Note: the PDK is modified. The flow below ran on IHP SG13G2 with a modified .lib file, in which the cells' delays, pin capacitances and power were randomly rescaled. The results are therefore not those of the original IHP SG13G2. The other PDK files (.lef, .gds, wire RC) are unchanged.

===== src/rtl/fetch_stage.sv =====
`timescale 1ns/1ps
// ---------------------------------------------------------------------------
// fetch_stage
//
// Instruction-fetch stage plus the IF/ID pipeline register of the five-stage
// MIPS pipeline. Owns the fetch PC, issues word requests to a variable-latency
// instruction memory (ready handshake) and presents instruction, PC and PC+4
// to decode. Branches/jumps resolve in decode with one delay slot. A resolved
// redirect that cannot be applied immediately is parked until the delay-slot
// fetch completes. A word fetched while decode is stalled is parked in a
// one-entry skid buffer.
//
// Ports
//   clk, reset     rising-edge clock, synchronous active-high reset
//   imem_req       fetch request valid (combinational from reset/ibuf_valid)
//   imem_addr      word address of the outstanding request (bits[1:0] = 00)
//   imem_rdata     instruction word, valid when imem_ready = 1
//   imem_ready     completes the outstanding request this cycle
//   stall_D        hazard unit: hold the decode register
//   redirect_D     taken branch/jump currently in decode
//   redirect_sel   0: target from npc_target, 1: target from jr_target
//   npc_target     branch/jump target computed in decode
//   jr_target      forwarded rs value for jr/jalr
//   instr_D        decode instruction, 0 (nop) when bubble
//   PC_D, PC4_D    PC of instr_D and PC_D + 4
//   valid_D        instr_D is a real instruction
// ---------------------------------------------------------------------------
module fetch_stage #(
  parameter logic [31:0] RESET_PC = 32'h0000_3000
) (
  input  logic        clk,
  input  logic        reset,
  output logic        imem_req,
  output logic [31:0] imem_addr,
  input  logic [31:0] imem_rdata,
  input  logic        imem_ready,
  input  logic        stall_D,
  input  logic        redirect_D,
  input  logic        redirect_sel,
  input  logic [31:0] npc_target,
  input  logic [31:0] jr_target,
  output logic [31:0] instr_D,
  output logic [31:0] PC_D,
  output logic [31:0] PC4_D,
  output logic        valid_D
);

  // Fetch PC and pending redirect
  logic [31:0] pc_f;
  logic [31:0] redir_pc;
  logic        redir_valid;

  // One-entry skid buffer for a word that completed while decode was stalled
  logic [31:0] ibuf_instr;
  logic [31:0] ibuf_pc;
  logic [31:0] ibuf_pc4;
  logic        ibuf_valid;

  // Combinational helpers
  logic [31:0] raw_target;
  logic [31:0] target;
  logic [31:0] pc_f_plus4;
  logic        fetch_done;
  logic        redirect_taken;

  // The request is withheld only while the skid buffer is occupied, so the
  // buffer can never be overrun. The address is the fetch PC register, which
  // only moves on completion, keeping a waiting request stable.
  assign imem_req  = !reset && !ibuf_valid;
  assign imem_addr = pc_f;

  // Target selection; jr/jalr sources may carry misaligned low bits.
  always_comb begin
    raw_target     = redirect_sel ? jr_target : npc_target;
    target         = raw_target & 32'hFFFF_FFFC;
    pc_f_plus4     = pc_f + 32'd4;
    fetch_done     = imem_req && imem_ready;
    redirect_taken = redirect_D && valid_D && !stall_D;
  end

  // Fetch PC and pending-redirect register.
  // A parked redirect always wins on the next completion, because that
  // completion is the delay slot. When no fetch completes alongside an
  // honoured redirect there are two cases: if the delay slot already sits in
  // the skid buffer, nothing is outstanding and the PC can jump at once;
  // otherwise the delay slot is still in flight and the target is parked.
  // A second redirect while one is parked keeps the first.
  always_ff @(posedge clk) begin
    if (reset) begin
      pc_f        <= RESET_PC;
      redir_pc    <= 32'd0;
      redir_valid <= 1'b0;
    end else if (fetch_done) begin
      if (redir_valid) begin
        pc_f        <= redir_pc;
        redir_valid <= 1'b0;
      end else if (redirect_taken) begin
        pc_f <= target;
      end else begin
        pc_f <= pc_f_plus4;
      end
    end else if (redirect_taken && !redir_valid) begin
      if (ibuf_valid) begin
        pc_f <= target;
      end else begin
        redir_pc    <= target;
        redir_valid <= 1'b1;
      end
    end
  end

  // Skid buffer: captures a completing fetch when decode cannot accept it and
  // empties as soon as decode is released.
  always_ff @(posedge clk) begin
    if (reset) begin
      ibuf_instr <= 32'd0;
      ibuf_pc    <= 32'd0;
      ibuf_pc4   <= 32'd0;
      ibuf_valid <= 1'b0;
    end else if (fetch_done && stall_D) begin
      ibuf_instr <= imem_rdata;
      ibuf_pc    <= pc_f;
      ibuf_pc4   <= pc_f_plus4;
      ibuf_valid <= 1'b1;
    end else if (!stall_D) begin
      ibuf_valid <= 1'b0;
    end
  end

  // IF/ID register. The buffered word is older than anything in flight, so it
  // has priority; no request is issued while it is occupied, so the two
  // sources never compete. Bubbles zero the instruction but keep the PCs.
  always_ff @(posedge clk) begin
    if (reset) begin
      instr_D <= 32'd0;
      PC_D    <= 32'd0;
      PC4_D   <= 32'd0;
      valid_D <= 1'b0;
    end else if (!stall_D) begin
      if (ibuf_valid) begin
        instr_D <= ibuf_instr;
        PC_D    <= ibuf_pc;
        PC4_D   <= ibuf_pc4;
        valid_D <= 1'b1;
      end else if (fetch_done) begin
        instr_D <= imem_rdata;
        PC_D    <= pc_f;
        PC4_D   <= pc_f_plus4;
        valid_D <= 1'b1;
      end else begin
        instr_D <= 32'd0;
        valid_D <= 1'b0;
      end
    end
  end

endmodule


===== config.mk =====
export PLATFORM = ihp-sg13g2
export DESIGN_NAME = fetch_stage
export DESIGN_NICKNAME = d
export VERILOG_FILES = /design/src/rtl/fetch_stage.sv
export SDC_FILE = /design/constraint.sdc
export NUM_CORES = 1
export LEC_CHECK = 0
export ABC_AREA = 1
export BUFFER_PORTS_ARGS = -buffer_cell sg13g2_buf_2
export CAP_MARGIN = 20
export CORE_MARGIN = 30
export CORE_UTILIZATION = 51
export CTS_CLUSTER_DIAMETER = 100
export DETAILED_ROUTE_END_ITERATION = 16
export LIB_FILES = /design/modified/sg13g2_stdcell_typ_1p20V_25C.lib
export PLACE_DENSITY_LB_ADDON = 0.3
export SLEW_MARGIN = 20
export SYNTH_ARGS = -nofsm -noshare
export SYNTH_HDL_FRONTEND = slang
export SYNTH_SLANG_ARGS = --single-unit
export TNS_END_PERCENT = 1

===== constraint.sdc =====
create_clock -name clk -period 2.9 [get_ports clk]
set_input_delay 0.58 -clock clk [delete_from_list [all_inputs] [get_ports clk]]
set_output_delay 0.58 -clock clk [all_outputs]
set_load 0.02 [all_outputs]

===== ihp-sg13g2_excerpts/config.mk =====
# Some lines of ihp-sg13g2/config.mk
# A value set with ?= is a default, which the design's own settings replace.
export DONT_USE_CELLS += \
sg13g2_lgcp_1 \
sg13g2_sighold \
sg13g2_slgcp_1 \
sg13g2_dfrbp_2
export CORE_MARGIN ?= 17.5
export PLACE_DENSITY ?= 0.65
export MIN_ROUTING_LAYER    ?= Metal2
export MAX_ROUTING_LAYER    ?= Metal5

===== ihp-sg13g2_excerpts/tech.lef =====
# Some lines of ihp-sg13g2/lef/sg13g2_tech.lef
LAYER Metal1
  TYPE ROUTING ;
  DIRECTION HORIZONTAL ;
  PITCH 0.42 ;
  WIDTH 0.16 ;
END Metal1
LAYER Metal2
  TYPE ROUTING ;
  DIRECTION VERTICAL ;
  PITCH 0.48 ;
  WIDTH 0.20 ;
END Metal2
LAYER Metal3
  TYPE ROUTING ;
  DIRECTION HORIZONTAL ;
  PITCH 0.42 ;
  WIDTH 0.20 ;
END Metal3
LAYER Metal4
  TYPE ROUTING ;
  DIRECTION VERTICAL ;
  PITCH 0.48 ;
  WIDTH 0.20 ;
END Metal4
LAYER Metal5
  TYPE ROUTING ;
  DIRECTION HORIZONTAL ;
  PITCH 0.42 ;
  WIDTH 0.20 ;
END Metal5
# Some lines of ihp-sg13g2/lef/sg13g2_stdcell.lef
SITE CoreSite
  CLASS CORE ;
  SIZE 0.48 BY 3.78 ;
END CoreSite

===== ihp-sg13g2_excerpts/setRC.tcl =====
# Some lines of ihp-sg13g2/setRC.tcl
# kohm/um and pF/um, for estimates until the routed wires are extracted.
set_layer_rc -layer Metal2 -resistance 2.53519E-03 -capacitance 1.69121E-04
set_layer_rc -layer Metal3 -resistance 1.54329E-03 -capacitance 1.82832E-04
set_layer_rc -layer Metal4 -resistance 6.31424E-04 -capacitance 1.66454E-04
set_layer_rc -layer Metal5 -resistance 6.84051E-04 -capacitance 8.57431E-05
set_wire_rc -signal -resistance 2.07259E-03 -capacitance 1.73072E-04
set_wire_rc -clock -resistance 2.48603E-03 -capacitance 1.44812E-04

===== ihp-sg13g2_excerpts/modified/cells.lib =====
/* modified .lib (not the original values) */
/* Excerpt of the modified library that the flow read. Cells: for some kinds of gate, the type with
   the most instances after synthesis of run 1. It also covers part of the worst setup path after
   synthesis of run 1. Delay tables are given for some arcs of that path, cut to the rows and
   columns near its slews and loads. The other tables are samples, cut to their first index points.
   Everything else is left out. */
/* /design/modified/sg13g2_stdcell_typ_1p20V_25C.lib (modified) */
library (sg13g2_stdcell_typ_1p20V_25C) {
  delay_model : table_lookup;
  capacitive_load_unit (1,pf);
  leakage_power_unit : "1pW";
  time_unit : "1ns";
  voltage_unit : "1V";
  nom_voltage : 1.2;
  power_lut_template (POWER_7x7ds1) {
    variable_1 : input_transition_time;
    variable_2 : total_output_net_capacitance;
  }
  lu_table_template (TIMING_DELAY_7x7ds1) {
    variable_1 : input_net_transition;
    variable_2 : total_output_net_capacitance;
  }
  power_lut_template (passive_POWER_7x1ds1) {
    variable_1 : input_transition_time;
  }
  cell (sg13g2_a21oi_1) {
    area : 9.072;
    cell_leakage_power : 66.3967;
    pin (Y) {
      direction : "output";
      function : "!((A1*A2)+B1)";
      timing () {
        related_pin : "A1";
        timing_sense : negative_unate;
        timing_type : combinational;
        cell_rise (TIMING_DELAY_7x7ds1) {
          index_1 ("0.0186, 0.0966, 0.174");
          index_2 ("0.001, 0.0234, 0.039");
          values ( \
            "0.0497248, 0.189425, 0.28486", \
            "0.0770067, 0.223832, 0.319716", \
            "0.0919408, 0.252759, 0.349864" \
          );
        }
      }
      internal_power () {
        related_pin : "B1";
        rise_power (POWER_7x7ds1) {
          index_1 ("0.0186, 0.0966");
          index_2 ("0.001, 0.0234");
          values ( \
            "0.00233707, 0.00280336", \
            "0.00227512, 0.00254401" \
          );
        }
      }
    }
    pin (A1) {
      direction : "input";
      capacitance : 0.00304406;
      rise_capacitance : 0.00301578;
      fall_capacitance : 0.00307234;
    }
    pin (A2) {
      direction : "input";
      capacitance : 0.00307998;
      rise_capacitance : 0.00312678;
      fall_capacitance : 0.00303319;
    }
    pin (B1) {
      direction : "input";
      capacitance : 0.00290707;
      rise_capacitance : 0.00297829;
      fall_capacitance : 0.00283587;
    }
  }
  cell (sg13g2_and3_1) {
    area : 12.7008;
    cell_leakage_power : 82.1307;
    pin (X) {
      direction : "output";
      function : "(A*B*C)";
      timing () {
        related_pin : "A";
        timing_sense : positive_unate;
        timing_type : combinational;
        cell_rise (TIMING_DELAY_7x7ds1) {
          index_1 ("0.0186, 0.0966");
          index_2 ("0.001, 0.0234");
          values ( \
            "0.0952944, 0.175438", \
            "0.129002, 0.209687" \
          );
        }
      }
    }
    pin (A) {
      direction : "input";
      capacitance : 0.00306822;
      rise_capacitance : 0.00305961;
      fall_capacitance : 0.00307682;
    }
    pin (B) {
      direction : "input";
      capacitance : 0.00304244;
      rise_capacitance : 0.0030934;
      fall_capacitance : 0.00299147;
    }
    pin (C) {
      direction : "input";
      capacitance : 0.0030522;
      rise_capacitance : 0.0031177;
      fall_capacitance : 0.0029867;
    }
  }
  cell (sg13g2_buf_1) {
    area : 7.2576;
    cell_leakage_power : 83.8409;
    pin (X) {
      direction : "output";
      function : "A";
    }
    pin (A) {
      direction : "input";
      capacitance : 0.00276134;
      rise_capacitance : 0.00279713;
      fall_capacitance : 0.00272554;
    }
  }
  cell (sg13g2_buf_8) {
    area : 23.5872;
    pin (X) {
      direction : "output";
      function : "A";
      timing () {
        related_pin : "A";
        timing_sense : positive_unate;
        timing_type : combinational;
        cell_rise (TIMING_DELAY_7x7ds1) {
          index_1 ("0.0966, 0.174, 0.3294");
          index_2 ("0.001, 0.1872, 0.312");
          values ( \
            "0.123656, 0.221357, 0.279065", \
            "0.156124, 0.256418, 0.314002", \
            "0.203074, 0.309259, 0.366377" \
          );
        }
      }
    }
    pin (A) {
      direction : "input";
      capacitance : 0.0104503;
      rise_capacitance : 0.0106248;
      fall_capacitance : 0.0102757;
    }
  }
  cell (sg13g2_dfrbpq_1) {
    area : 48.9888;
    cell_leakage_power : 469.675;
    pin (Q) {
      direction : "output";
      function : "IQ";
      timing () {
        related_pin : "CLK";
        timing_sense : non_unate;
        timing_type : rising_edge;
        cell_rise (TIMING_DELAY_7x7ds1) {
          index_1 ("0.0186, 0.0966, 0.174");
          index_2 ("0.0234, 0.039");
          values ( \
            "0.250358, 0.299305", \
            "0.293463, 0.342541", \
            "0.322332, 0.371398" \
          );
        }
      }
    }
    pin (CLK) {
      direction : "input";
      capacitance : 0.00362828;
      rise_capacitance : 0.00388985;
      fall_capacitance : 0.00332312;
      internal_power () {
        rise_power (passive_POWER_7x1ds1) {
          index_1 ("0.0186, 0.0966, 0.174");
          values ( \
            "0.00972118, 0.00938124, 0.00940447" \
          );
        }
      }
    }
    pin (D) {
      direction : "input";
      capacitance : 0.0018597;
      rise_capacitance : 0.00184648;
      fall_capacitance : 0.00187293;
    }
    pin (RESET_B) {
      direction : "input";
      capacitance : 0.00666352;
      rise_capacitance : 0.00667653;
      fall_capacitance : 0.00665268;
    }
    ff (IQ,IQN) {
      clear : "RESET_B'";
      clocked_on : "CLK";
      next_state : "D";
    }
  }
  cell (sg13g2_inv_1) {
    area : 5.4432;
    cell_leakage_power : 68.6735;
    pin (Y) {
      direction : "output";
      function : "!(A)";
      timing () {
        related_pin : "A";
        timing_sense : negative_unate;
        timing_type : combinational;
        cell_rise (TIMING_DELAY_7x7ds1) {
          index_1 ("0.0186, 0.0966, 0.174");
          index_2 ("0.001, 0.0234");
          values ( \
            "0.0248833, 0.102725", \
            "0.0481984, 0.154129", \
            "0.0598458, 0.194846" \
          );
        }
      }
    }
    pin (A) {
      direction : "input";
      capacitance : 0.00346961;
      rise_capacitance : 0.00353223;
      fall_capacitance : 0.00340701;
    }
  }
  cell (sg13g2_mux2_1) {
    area : 18.144;
    cell_leakage_power : 258.656;
    pin (X) {
      direction : "output";
      function : "(!S*A0)+(S*A1)";
      timing () {
        related_pin : "A0";
        timing_sense : positive_unate;
        timing_type : combinational;
        cell_rise (TIMING_DELAY_7x7ds1) {
          index_1 ("0.0186, 0.0966");
          index_2 ("0.001, 0.0234");
          values ( \
            "0.0723191, 0.136964", \
            "0.104828, 0.169777" \
          );
        }
      }
    }
    pin (A0) {
      direction : "input";
      capacitance : 0.00347569;
      rise_capacitance : 0.00352876;
      fall_capacitance : 0.0034226;
    }
    pin (A1) {
      direction : "input";
      capacitance : 0.00360576;
      rise_capacitance : 0.00365862;
      fall_capacitance : 0.0035529;
    }
    pin (S) {
      direction : "input";
      capacitance : 0.00631289;
      rise_capacitance : 0.00637074;
      fall_capacitance : 0.00625504;
    }
  }
  cell (sg13g2_nand2_1) {
    area : 7.2576;
    cell_leakage_power : 63.3716;
    pin (Y) {
      direction : "output";
      function : "!(A*B)";
    }
    pin (A) {
      direction : "input";
      capacitance : 0.00285707;
      rise_capacitance : 0.00289836;
      fall_capacitance : 0.00281578;
    }
    pin (B) {
      direction : "input";
      capacitance : 0.00294834;
      rise_capacitance : 0.00306507;
      fall_capacitance : 0.0028316;
    }
  }
  cell (sg13g2_nand2_2) {
    area : 10.8864;
    pin (Y) {
      direction : "output";
      function : "!(A*B)";
      timing () {
        related_pin : "A";
        timing_sense : negative_unate;
        timing_type : combinational;
        cell_fall (TIMING_DELAY_7x7ds1) {
          index_1 ("0.0186, 0.0966");
          index_2 ("0.001, 0.0468");
          values ( \
            "0.0344212, 0.159324", \
            "0.0603436, 0.210657" \
          );
        }
      }
    }
    pin (A) {
      direction : "input";
      capacitance : 0.0055357;
      rise_capacitance : 0.00562738;
      fall_capacitance : 0.00544404;
    }
    pin (B) {
      direction : "input";
      capacitance : 0.005656;
      rise_capacitance : 0.00589279;
      fall_capacitance : 0.00541921;
    }
  }
  cell (sg13g2_nand3_1) {
    area : 9.072;
    pin (Y) {
      direction : "output";
      function : "!(A*B*C)";
      timing () {
        related_pin : "A";
        timing_sense : negative_unate;
        timing_type : combinational;
        cell_fall (TIMING_DELAY_7x7ds1) {
          index_1 ("0.0966, 0.174, 0.3294");
          index_2 ("0.001, 0.0234, 0.039");
          values ( \
            "0.0860815, 0.26918, 0.385236", \
            "0.106185, 0.312888, 0.43124", \
            "0.134101, 0.385897, 0.515994" \
          );
        }
      }
    }
    pin (A) {
      direction : "input";
      capacitance : 0.00285097;
      rise_capacitance : 0.00288658;
      fall_capacitance : 0.00281536;
    }
    pin (B) {
      direction : "input";
      capacitance : 0.0029794;
      rise_capacitance : 0.00308376;
      fall_capacitance : 0.00287503;
    }
    pin (C) {
      direction : "input";
      capacitance : 0.00294938;
      rise_capacitance : 0.00306925;
      fall_capacitance : 0.00282951;
    }
  }
  cell (sg13g2_nor2_1) {
    area : 7.2576;
    cell_leakage_power : 90.3866;
    pin (Y) {
      direction : "output";
      function : "!(A+B)";
    }
    pin (A) {
      direction : "input";
      capacitance : 0.0040441;
      rise_capacitance : 0.0040062;
      fall_capacitance : 0.00408201;
    }
    pin (B) {
      direction : "input";
      capacitance : 0.00388235;
      rise_capacitance : 0.00398038;
      fall_capacitance : 0.0037843;
    }
  }
  cell (sg13g2_nor2b_2) {
    area : 12.7008;
    pin (Y) {
      direction : "output";
      function : "!(A+!B_N)";
      timing () {
        related_pin : "A";
        timing_sense : negative_unate;
        timing_type : combinational;
        cell_rise (TIMING_DELAY_7x7ds1) {
          index_1 ("0.0186, 0.0966");
          index_2 ("0.001, 0.0468, 0.078");
          values ( \
            "0.0254992, 0.138542, 0.213386", \
            "0.0425834, 0.167862, 0.242822" \
          );
        }
      }
    }
    pin (A) {
      direction : "input";
      capacitance : 0.00754329;
      rise_capacitance : 0.00775121;
      fall_capacitance : 0.00733539;
    }
    pin (B_N) {
      direction : "input";
      capacitance : 0.00356503;
      rise_capacitance : 0.00362428;
      fall_capacitance : 0.00350577;
    }
  }
  cell (sg13g2_nor3_2) {
    area : 16.3296;
    pin (Y) {
      direction : "output";
      function : "!(A+B+C)";
      timing () {
        related_pin : "C";
        timing_sense : negative_unate;
        timing_type : combinational;
        cell_rise (TIMING_DELAY_7x7ds1) {
          index_1 ("0.0186, 0.0966, 0.174, 0.3294");
          index_2 ("0.001, 0.0468, 0.078");
          values ( \
            "0.0384273, 0.210427, 0.32433", \
            "0.0577077, 0.234756, 0.349255", \
            "0.0695466, 0.260162, 0.374613", \
            "0.085812, 0.309431, 0.427355" \
          );
        }
      }
    }
    pin (A) {
      direction : "input";
      capacitance : 0.00766039;
      rise_capacitance : 0.0075729;
      fall_capacitance : 0.00774788;
    }
    pin (B) {
      direction : "input";
      capacitance : 0.00764989;
      rise_capacitance : 0.0076477;
      fall_capacitance : 0.00765208;
    }
    pin (C) {
      direction : "input";
      capacitance : 0.00741056;
      rise_capacitance : 0.00763839;
      fall_capacitance : 0.00718272;
    }
  }
  cell (sg13g2_o21ai_1) {
    area : 9.072;
    cell_leakage_power : 72.1848;
    pin (Y) {
      direction : "output";
      function : "!((A1+A2)*B1)";
      timing () {
        related_pin : "A1";
        timing_sense : negative_unate;
        timing_type : combinational;
        cell_rise (TIMING_DELAY_7x7ds1) {
          index_1 ("0.0186, 0.0966");
          index_2 ("0.001, 0.0234");
          values ( \
            "0.051468, 0.172193", \
            "0.0734182, 0.197145" \
          );
        }
      }
      internal_power () {
        related_pin : "B1";
        rise_power (POWER_7x7ds1) {
          index_1 ("0.0186, 0.0966");
          index_2 ("0.001, 0.0234");
          values ( \
            "0.00177792, 0.00231708", \
            "0.00161691, 0.00206929" \
          );
        }
      }
    }
    pin (A1) {
      direction : "input";
      capacitance : 0.00461902;
      rise_capacitance : 0.00474593;
      fall_capacitance : 0.00449212;
    }
    pin (A2) {
      direction : "input";
      capacitance : 0.00457662;
      rise_capacitance : 0.00483273;
      fall_capacitance : 0.00432051;
    }
    pin (B1) {
      direction : "input";
      capacitance : 0.00439719;
      rise_capacitance : 0.00452048;
      fall_capacitance : 0.00427391;
    }
  }
  cell (sg13g2_or2_2) {
    area : 10.8864;
    cell_leakage_power : 95.8278;
    pin (X) {
      direction : "output";
      function : "(A+B)";
      timing () {
        related_pin : "A";
        timing_sense : positive_unate;
        timing_type : combinational;
        cell_rise (TIMING_DELAY_7x7ds1) {
          index_1 ("0.0186, 0.0966, 0.174");
          index_2 ("0.001, 0.0468");
          values ( \
            "0.0592539, 0.122986", \
            "0.0962286, 0.160645", \
            "0.121487, 0.18781" \
          );
        }
      }
    }
    pin (A) {
      direction : "input";
      capacitance : 0.00233329;
      rise_capacitance : 0.00232215;
      fall_capacitance : 0.00234443;
    }
    pin (B) {
      direction : "input";
      capacitance : 0.00216945;
      rise_capacitance : 0.00221923;
      fall_capacitance : 0.00211966;
    }
  }
  cell (sg13g2_tiehi) {
    area : 7.2576;
    cell_leakage_power : 48.1949;
    pin (L_HI) {
      direction : "output";
      function : "1";
    }
  }
  cell (sg13g2_xnor2_1) {
    area : 14.5152;
    cell_leakage_power : 124.651;
    pin (Y) {
      direction : "output";
      function : "!(A^B)";
      timing () {
        related_pin : "A";
        timing_sense : non_unate;
        timing_type : combinational;
        cell_rise (TIMING_DELAY_7x7ds1) {
          index_1 ("0.0186, 0.0966");
          index_2 ("0.001, 0.0234, 0.039");
          values ( \
            "0.0576599, 0.1976, 0.292928", \
            "0.0868541, 0.231698, 0.327412" \
          );
        }
      }
    }
    pin (A) {
      direction : "input";
      capacitance : 0.00640884;
      rise_capacitance : 0.00644668;
      fall_capacitance : 0.006371;
    }
    pin (B) {
      direction : "input";
      capacitance : 0.00580067;
      rise_capacitance : 0.00582496;
      fall_capacitance : 0.00577639;
    }
  }
}

# results with the modified .lib
# Yosys cells after proc, flatten, opt, wreduce, memory -nomap -nowiden
# Index checks and enable logic that the tools add are counted.
# op_classes
n_mux,16
bitwise,3
n_eq_ne,1
reduce_logical,17
n_addsub,1
# op_table
op,count
32-bit 2-to-1 mux,12
32-bit by 3-bit adder with 32-bit output (second input constant),1
1-bit logical AND,6
2-bit AND reduction,3
1-bit logical NOT,4
1-bit 2-to-1 mux,4
2-bit nonzero test,2
1-bit inverter,3
3-bit AND reduction,1
2-bit by 1-bit inequality test with 1-bit output (second input constant),1
2-bit OR reduction,1
# word_totals
input_bits,102
output_inout_bits,130
ff_bits,257

# Logic depth before layout (Yosys ltp)
# Gate-level depths: netlist of run 1.
# logic_depth
word_depth,5
mapped_depth,21
depth_no_buf,19

# Least setup slack after synthesis of run 1
# No wires, ideal clock.
# synth_timing
path_type,register -> register
start,"register pc_f[2], in the netlist imem_addr[2]"
end,"register pc_f[31], in the netlist imem_addr[31]"
setup_ns,0.132
stages_incl_launch_ff,21
arrival_ns,2.819
path_slack_ns,-0.051
n_path_buf,2
path_cell_list,dfrbpq_1 -> buf_8 -> nand2_2 -> nor4_2 -> nand3_1 -> nor4_2 -> nand3_1 -> nor4_2 -> nand3_1 -> buf_4 -> nor3_2 -> nand3_1 -> nor3_2 -> nand3_1 -> nor3_2 -> nor2b_2 -> nor3_2 -> nor2b_2 -> nor2b_2 -> nor2b_2 -> nor2b_2
# synth_via
elab_chain_cells,4
# synth_rtl
item,line,text
start: declaration,49,logic [31:0] pc_f;
start signal: assignment,95,pc_f <= redir_pc;
start signal: assignment,98,pc_f <= target;
start signal: assignment,100,pc_f <= pc_f_plus4;
32-bit by 3-bit adder with 32-bit output,76,pc_f_plus4 = pc_f + 32'd4;
32-bit 2-to-1 mux,97,end else if (redirect_taken) begin
32-bit 2-to-1 mux,94,if (redir_valid) begin
32-bit 2-to-1 mux,93,end else if (fetch_done) begin
# Every way passes these cells.
# A chain may end at the register's enable or synchronous reset.

# Worst setup path in the final report of run 1
# layout_timing
start,"register pc_f[2], in the netlist imem_addr[2]"
end,register PC4_D[27]
# layout_via
elab_chain_cells,3
# layout_rtl
item,line,text
32-bit by 3-bit adder with 32-bit output,76,
32-bit 2-to-1 mux,145,end else if (fetch_done) begin
32-bit 2-to-1 mux,140,if (ibuf_valid) begin
end signal: assignment,143,PC4_D <= ibuf_pc4;
end signal: assignment,148,PC4_D <= pc_f_plus4;
end: declaration,44,"output logic [31:0] PC4_D,"
# Every way passes these cells. The select of a mux whose other input is x is not followed.

# Cells and area after synthesis of run 1, for the excerpt's cell types
# synth_cells_by_type
lib_cell,count,total_area_um2
a21oi_1,326,2957.5
dfrbpq_1,247,12100.2
o21ai_1,235,2131.9
inv_1,138,751.2
nor2_1,123,892.7
buf_1,119,863.7
nand2_1,85,616.9
xnor2_1,14,203.2
mux2_1,10,181.4
nand3_1,9,81.6
nor3_2,6,98.0
buf_8,5,117.9
nor2b_2,5,63.5
nand2_2,4,43.5
and3_1,1,12.7
or2_2,1,10.9
tiehi,1,7.3
other types (15),129,1404.9
all cells,1458,22539.0

# Cell delays on the worst setup path before layout of run 1
# No wires, ideal clock.
# synth_path_start
path_type,register -> register
launch_clock_arrival_ns,0.0000
# synth_path_arcs
lib_cell,pins,edges,input_transition_ns,fanout,load_pF,cell_delay_ns,out_arrival_ns
dfrbpq_1,CLK -> Q,rise -> rise,0.0000,2,0.0306,0.2627,0.2627
buf_8,A -> X,rise -> rise,0.1492,7,0.0293,0.1608,0.4236
nand2_2,A -> Y,rise -> fall,0.0448,3,0.0146,0.0829,0.5065
nor4_2,D -> Y,fall -> rise,0.0927,4,0.0157,0.1452,0.6516
nand3_1,A -> Y,rise -> fall,0.1628,4,0.0181,0.2581,0.9097
nor4_2,D -> Y,fall -> rise,0.2290,4,0.0158,0.1742,1.0839
nand3_1,A -> Y,rise -> fall,0.1766,3,0.0167,0.2518,1.3357
nor4_2,D -> Y,fall -> rise,0.2193,4,0.0138,0.1617,1.4974
nand3_1,A -> Y,rise -> fall,0.1630,1,0.0043,0.1335,1.6309
buf_4,A -> X,fall -> fall,0.1042,5,0.0230,0.1555,1.7864
nor3_2,C -> Y,fall -> rise,0.0463,4,0.0139,0.0941,1.8804
nand3_1,A -> Y,rise -> fall,0.1064,4,0.0167,0.2188,2.0993
nor3_2,C -> Y,fall -> rise,0.2141,3,0.0143,0.1317,2.2310
nand3_1,A -> Y,rise -> fall,0.1243,2,0.0110,0.1785,2.4095
nor3_2,C -> Y,fall -> rise,0.1586,2,0.0154,0.1263,2.5358
nor2b_2,A -> Y,rise -> fall,0.1230,2,0.0154,0.0594,2.5952
nor3_2,B -> Y,fall -> rise,0.0418,1,0.0078,0.0850,2.6802
nor2b_2,A -> Y,rise -> fall,0.0739,1,0.0073,0.0366,2.7168
nor2b_2,A -> Y,fall -> rise,0.0254,1,0.0078,0.0438,2.7606
nor2b_2,A -> Y,rise -> fall,0.0427,1,0.0073,0.0290,2.7896
nor2b_2,A -> Y,fall -> rise,0.0250,1,0.0018,0.0290,2.8186
# synth_capture
arrival_ns,2.8186
t_required_ns,2.7681
path_slack_ns,-0.0505

# results with the modified .lib
==> metrics.yaml, run 1 <==
status:
  status: "finished, violations left"
  violations: "setup timing"
route:
  wirelength_mm: 55.7
  num_vias: 11800
  drc: 0
  ant_nets: 0
  drtIter0Drc: 684
  drt-wirelength-per-cell_um: 27.3
  route.metal4.wl_mm: 2.34
  wl_metal3_mm: 25.0
  wl_metal2_mm: 28.3
  firstDrtPassIters: 4
  vias_per_cell: 5.78
worst_setup_path:
  rr_worst_depth: 17
  path_cells: "nand2_2, nor4_2, nand3_1, nor4_2, nand3_1, nor4_2, nand3_1, nor3_2, nand3_1, nor3_2, nand2_2, buf_1, xnor2_1, inv_1, a21oi_1, a21oi_1, nor2_1"
  critPathKind: "flip-flop to flip-flop"
  r2r_slack_ns: -0.02
  worstPathRequired_ns: 3.21
  slowest_delay_ns: 0.25
  startpoint: "imem_addr[2]"
  reg2reg_to: "PC4_D[27]"
  crit_top_cell: "nand3_1"
  start_kind: "flip-flop"
  critPathMaxFanout: 4
  cpMaxStageDelayCell: "nand3_1"
  r2r_start: "imem_addr[2]"
  crit_arrival_ns: 3.24
  endpoint_kind: "flip-flop"
synthesis:
  avgSynthCellArea_sq_um: 15.5
  synth.distinct_cells: 32
  synth_top_area_share_pct: 53.7
  ys_ff_latch: 247
  synth_top_cell_by_area: "dfrbpq_1"
  synth.area.top_cells: "dfrbpq_1, a21oi_1, o21ai_1, nor2_1, buf_1"
  netlist_area_sq_mm: 0.0225
  ys_seq_area_share_pct: 53.7
  synthCells: 1458
  yosysWarningCount: 1
placed_design:
  gp_congestion: 0.567
  place_hpwl_mm: 45.2
  pre_cts_slack_ns: 0.103
  port_buffers: 221
layout:
  syn_to_final_growth_pct: 26.7
  final_nets: 2144
  antennaDiodeCount: 0
  drive_gt1_share_pct: 15.8
  mostFrequentLayoutCell: "a21oi_1"
  most-common-layout-cells: "a21oi_1, tiehi, dfrbpq_1"
  multi_input_area_sq_mm: 0.00861
  ff_latch_area_sq_mm: 0.0121
  n_fill_cell: 2240
worst_hold_path:
  hold_class: "flip-flop to flip-flop"
  min_from: "ibuf_instr[15]"
  hold_depth: 2
  holdPathEnd: "ibuf_instr[15]"
sta:
  drv_fanout: 0
  finalHoldViolCount: 0
  timing.hold.ws_ns: 0.333
  max_freq_mhz: 342
  maxSlewHeadroom_pct: 83.8
  worst_slew_pin_slew_ns: 0.406
  finalCritPeriodShare_pct: 101
  post-route-min-period_ns: 2.92
  setup_ws_ns: -0.0235
  clock_skew_ns: 0.0174
  finalSetupViolCount: 3
  drv_slew: 0
  rsz0062_at_grt: "true"
cts:
  clk_path_buf_depth: 3
  clkSinkCount: 247
  cts_buffers: 40
  clk_latency_ns: 0.45
  clk_pin_slew_worst_paths_ns: 0.04
  cts_tree: "built"
  cts_hold_buf: 0
  h-tree-depth: 3
  root_buffer: "buf_8"
global_route:
  grt_usage_pct: 9.69
  antenna_found_initial: 0
  globalRouteOverflowTotal: 0
  grt_pass1_vias: 11500
  grt_max_degree: 9
  grt_pass1_wl_mm: 81.8
pwr:
  p_leak_nw: 901
  p_per_area_mw_per_mm2: 292
  ir_drop_mv: 7.55
floorplanning:
  dieArea_sq_mm: 0.0730
  core_area_sq_mm: 0.0436
  fp.dieW_um: 270
  tap_cells: 0
  initial_core_util_pct: 51.7
  boundaryPins: 232
  rows: 55
  die_h_um: 270
job:
  cap_violations: 0
worst max-delay path by stage:
stage	end	slack, ns	cells after the start
floorplan	imem_addr[31]	-0.05	20
global placement	PC4_D[28]	0.18	16
detailed placement	PC4_D[28]	0.10	16
CTS	PC4_D[31]	0.07	16
global route	imem_addr[27]	-0.21	17
finish	PC4_D[27]	-0.02	17
cells in the mapped netlist (all sizes together):
| cell type | number |
|---|---|
| a21oi | 327 |
| dfrbpq | 247 |
| o21ai | 235 |
| inv | 146 |
| nor2 | 128 |
| buf | 127 |
| nand2 | 89 |
| a22oi | 34 |
| nor2b | 33 |
| a221oi | 18 |
| nand2b | 17 |
| xnor2 | 14 |
| mux2 | 10 |
| nor3 | 10 |
| nand3 | 9 |
| a21o | 5 |
| nor4 | 4 |
| and2 | 1 |
| and3 | 1 |
| or2 | 1 |
| tiehi | 1 |
| tielo | 1 |
per-stage QoR:
step	utilization, %	power, W	instances	TNS, ns	instance area [sq um]
2_1_floorplan	-	0.00477	1709	-0.122	24400
3_3_place_gp	61.4	0.00505	1993	0	26800
3_5_place_dp	61.4	0.00507	1993	0	26800
4_1_cts	65.3	0.00833	2035	0	28500
5_1_grt	65.5	0.00854	2042	-3.08	28500
6_report	65.5	0.00833	2042	-0.0359	28500
cell families (layout without fill, tap and decap cells):
| family | count (synthesis) | after routing | synth area share (%) |
|---|---|---|---|
| XOR/XNOR | 14 | 14 | 0.902 |
| buffers and inverters | 273 | 606 | 8.15 |
| AO/OA/AOI/OAI | 619 | 619 | 25.7 |
| other | 2 | 253 | 0.0644 |
| multiplexers | 10 | 10 | 0.805 |
| AND/OR/NAND/NOR | 293 | 293 | 10.7 |
| flip-flops | 247 | 247 | 53.7 |
per-layer routing:
layer | vias up | track usage, % | part of all wire, %
Metal4 | 4 | 0 | 4.2
Metal3 | 393 | 15.6 | 45
Metal2 | 5367 | 24.0 | 51
Metal5 | - | 0 | 0.050
Metal1 | 6040 | - | -
final cells by class:
class,count,share of cell area (%)
tie,253,6.43
clock buffer,41,5.83
multi-input combinational,936,30.2
sequential,247,42.4
inverter,146,2.88
clock inverter,1,0.0191
timing repair buffer,418,12.3
flip-flops by register name, indices dropped and copies added (netlist names):
signal and flops:
ibuf_pc 30, ibuf_pc4 30, redir_pc 30, ibuf_instr 32, redir_valid 1, ibuf_valid 1, PC4_D 30, PC_D 30
valid_D 1, imem_addr 30, instr_D 32
critical path, delay by kind of cell (launching register included):
family | cells | cell delay [ns]
and+or+nand+nor | 12 | 2.01
buffers and inverters | 2 | 0.25
DFF | 1 | 0.22
AOI/OAI and AO/OA | 2 | 0.19
xor gates and xnor gates | 1 | 0.12
power breakdown:
part	total, W	internal (W)	switching, W
sequential	0.00429	0.00422	0.0000691
clock	0.00330	0.00211	0.00118
combinational	0.000746	0.000253	0.000493
total	0.00833	0.00659	0.00174
what timing repair did:
| action | CTS | global route |
|---|---|---|
| setup endpoints to repair | 0 | 20 |
| resized for setup | 0 | 14 |
| setup buffers | 0 | 7 |
No activity file was read; power rests on OpenSTA's default activity.
==> inputs of run 2 (changes only) <==
SETUP_SLACK_MARGIN = 0.5   (was unset)
# results with the modified .lib
==> run 2 against run 1 <==
Effect of this change:
- the flow now finishes without violations
- final area grew 0.10%
- die area did not move
- power hardly changed
- maximum frequency increased by 2.1%
- critical path depth unchanged
- hold slack is essentially flat
- largest power group unchanged
==> metrics.yaml, run 2 (same netlist as run 1, synthesis figures left out) <==
status:
  status: "finished clean"  # was finished, violations left
pwr:
  ir_drop_mv: 7.54  # was 7.55 mV
  p_leak_nw: 900  # was 901 nW
  p_per_area_mw_per_mm2: 291  # was 292 mW/mm^2
sta:
  worst_slew_pin_slew_ns: 0.406  # about the same
  max_freq_mhz: 349  # was 342 MHz
  maxSlewHeadroom_pct: 83.8  # about the same
  clock_skew_ns: 0.0173  # was 0.0174 ns
  drv_fanout: 0  # unchanged
  finalHoldViolCount: 0  # unchanged
  post-route-min-period_ns: 2.86  # was 2.92 ns
  timing.hold.ws_ns: 0.333  # about the same
  drv_slew: 0  # unchanged
  rsz0062_at_grt: "true"  # unchanged
  finalCritPeriodShare_pct: 98.8  # was 101%
  setup_ws_ns: 0.0362  # was -0.0235 ns
  finalSetupViolCount: 0  # was 3
route:
  ant_nets: 0  # unchanged
  drtIter0Drc: 664  # was 684
  drt-wirelength-per-cell_um: 27.2  # was 27.3 um
  firstDrtPassIters: 4  # unchanged
  drc: 0  # unchanged
  wirelength_mm: 55.6  # was 55.7 mm
  num_vias: 11800  # about the same
  vias_per_cell: 5.77  # was 5.78
floorplanning:
  fp.dieW_um: 270  # unchanged
  boundaryPins: 232  # unchanged
  die_h_um: 270  # unchanged
  dieArea_sq_mm: 0.0730  # unchanged
  core_area_sq_mm: 0.0436  # unchanged
  rows: 55  # unchanged
  tap_cells: 0  # unchanged
  initial_core_util_pct: 51.7  # unchanged
global_route:
  top_usage_layer: "Metal2"  # unchanged
  use_metal4_pct: 0  # unchanged
  grt_use_metal2_pct: 24.0  # about the same
  antenna_found_initial: 0  # unchanged
  grt_pass1_wl_mm: 81.8  # about the same
  grt_max_degree: 9  # unchanged
  metal3_usage_pct: 15.6  # about the same
  grt_pass1_vias: 11500  # about the same
  globalRouteOverflowTotal: 0  # unchanged
  grt_usage_pct: 9.70  # was 9.69%
worst_setup_path:
  slowest_delay_ns: 0.24  # was 0.25 ns
  rr_worst_depth: 17  # unchanged
  critPathMaxFanout: 4  # unchanged
  path_cells: "nand2_2, nor4_2, nand3_1, nor4_2, nand3_1, nor4_2, nand3_1, nor3_2, nand3_1, nor3_2, nand2_2, buf_1, xnor2_1, inv_1, a21oi_1, a21oi_1, nor2_1"  # unchanged
  critPathKind: "flip-flop to flip-flop"  # unchanged
  endpoint_kind: "flip-flop"  # unchanged
  crit_arrival_ns: 3.18  # was 3.24 ns
  worstPathRequired_ns: 3.21  # about the same
  cpMaxStageDelayCell: "nand3_1"  # unchanged
  crit_top_cell: "nand3_1"  # unchanged
  reg2reg_to: "PC4_D[27]"  # unchanged
  r2r_slack_ns: 0.04  # was -0.02 ns
  r2r_start: "imem_addr[2]"  # unchanged
  start_kind: "flip-flop"  # unchanged
placed_design:
  place_inst: 1993  # unchanged
  gp_congestion: 0.567  # unchanged
  dpl-instance-area_sq_mm: 0.0268  # unchanged
  port_buffers: 221  # unchanged
  place_hpwl_mm: 45.2  # unchanged
  pre_cts_slack_ns: 0.103  # unchanged
worst_hold_path:
  hold_depth: 2  # unchanged
  holdPathEnd: "ibuf_instr[15]"  # unchanged
  hold_class: "flip-flop to flip-flop"  # unchanged
  min_from: "ibuf_instr[15]"  # unchanged
layout:
  reg_top3: "ibuf_instr (32), instr_D (32)"  # unchanged
  drive_gt1_share_pct: 16.0  # was 15.8%
  ff_latch_area_sq_mm: 0.0121  # unchanged
  final_nets: 2146  # was 2144
  n_fill_cell: 2235  # was 2240
  antennaDiodeCount: 0  # unchanged
  multi_input_area_sq_mm: 0.00862  # was 0.00861 sq mm
  syn_to_final_growth_pct: 26.8  # was 26.7%
  most-common-layout-cells: "a21oi_1, tiehi, dfrbpq_1"  # unchanged
  final_area_sq_mm: 0.0286  # was 0.0285 sq mm
  finalNonFillerCells: 2044  # was 2042
  mostFrequentLayoutCell: "a21oi_1"  # unchanged
cts:
  clkSinkCount: 247  # unchanged
  clk_path_buf_depth: 3  # unchanged
  clk_pin_slew_worst_paths_ns: 0.04  # about the same
  cts_buffers: 40  # unchanged
  clk_latency_ns: 0.45  # about the same
  cts_tree: "built"  # unchanged
  root_buffer: "buf_8"  # unchanged
  h-tree-depth: 3  # unchanged
job:
  cap_violations: 0  # unchanged
## run 2: changes by cell type in the layout (fill, tap and decap cells not counted)
| cell | before | now |
|---|---|---|
| buf_2 | 231 | 234 |
| a21oi_1 | 323 | 322 |
| a21oi_2 | 4 | 5 |
| buf_1 | 183 | 182 |
| nor2_1 | 123 | 122 |
| nor2_2 | 5 | 6 |
## run 2: final cells by class
cell class	count	area share (%)
multi-input cells	936	30.2
tie cells	253	6.42
flip-flops and latches	247	42.4
repair buffers	420	12.3
clock inverters	1	0.0190
clock buffers	41	5.82
inverters	146	2.88
## run 2: through the flow
step	utilization, %	setup TNS (ns)	total power, W
after floorplan	-	-0.122	0.00477
after global placement	61.4	0	0.00505
after detailed placement	61.4	0	0.00507
after CTS	65.3	0	0.00833
after global routing	65.5	-1.84	0.00854
final	65.5	0	0.00833
## run 2: metal layers
metal,part of all wire [%],routed length (um)
Metal4,4.1,2260
Metal3,45,25000
Metal5,0.0090,5
Metal2,51,28400
## run 2: critical path, delay by kind of cell (launching register included)
| family | cells | cell delay [ns] |
|---|---|---|
| AO/OA/AOI/OAI | 2 | 0.19 |
| XOR/XNOR | 1 | 0.12 |
| buffers and inverters | 2 | 0.25 |
| flip-flops | 1 | 0.22 |
| AND/OR/NAND/NOR | 12 | 1.95 |
## run 2: worst max path at each step
stage | startpoint | end | depth (start not counted)
after floorplan | imem_addr[2] | imem_addr[31] | 20
after global placement | imem_addr[5] | PC4_D[28] | 16
after detailed placement | imem_addr[5] | PC4_D[28] | 16
after CTS | imem_addr[4] | PC4_D[31] | 16
after global routing | imem_addr[2] | imem_addr[27] | 17
final | imem_addr[2] | PC4_D[27] | 17
## run 2: where the power goes
group / switching (W) / internal (W) / total [W]
clock: 0.00118 / 0.00211 / 0.00329
combinational: 0.000494 / 0.000253 / 0.000747
sequential: 0.0000691 / 0.00422 / 0.00429
## run 2: what timing repair did
action,in CTS,in global routing
setup buffers,4,5
resized for setup,1,18
pin swaps,3,19
endpoints found under the setup margin,34,52
hold buffers,0,0
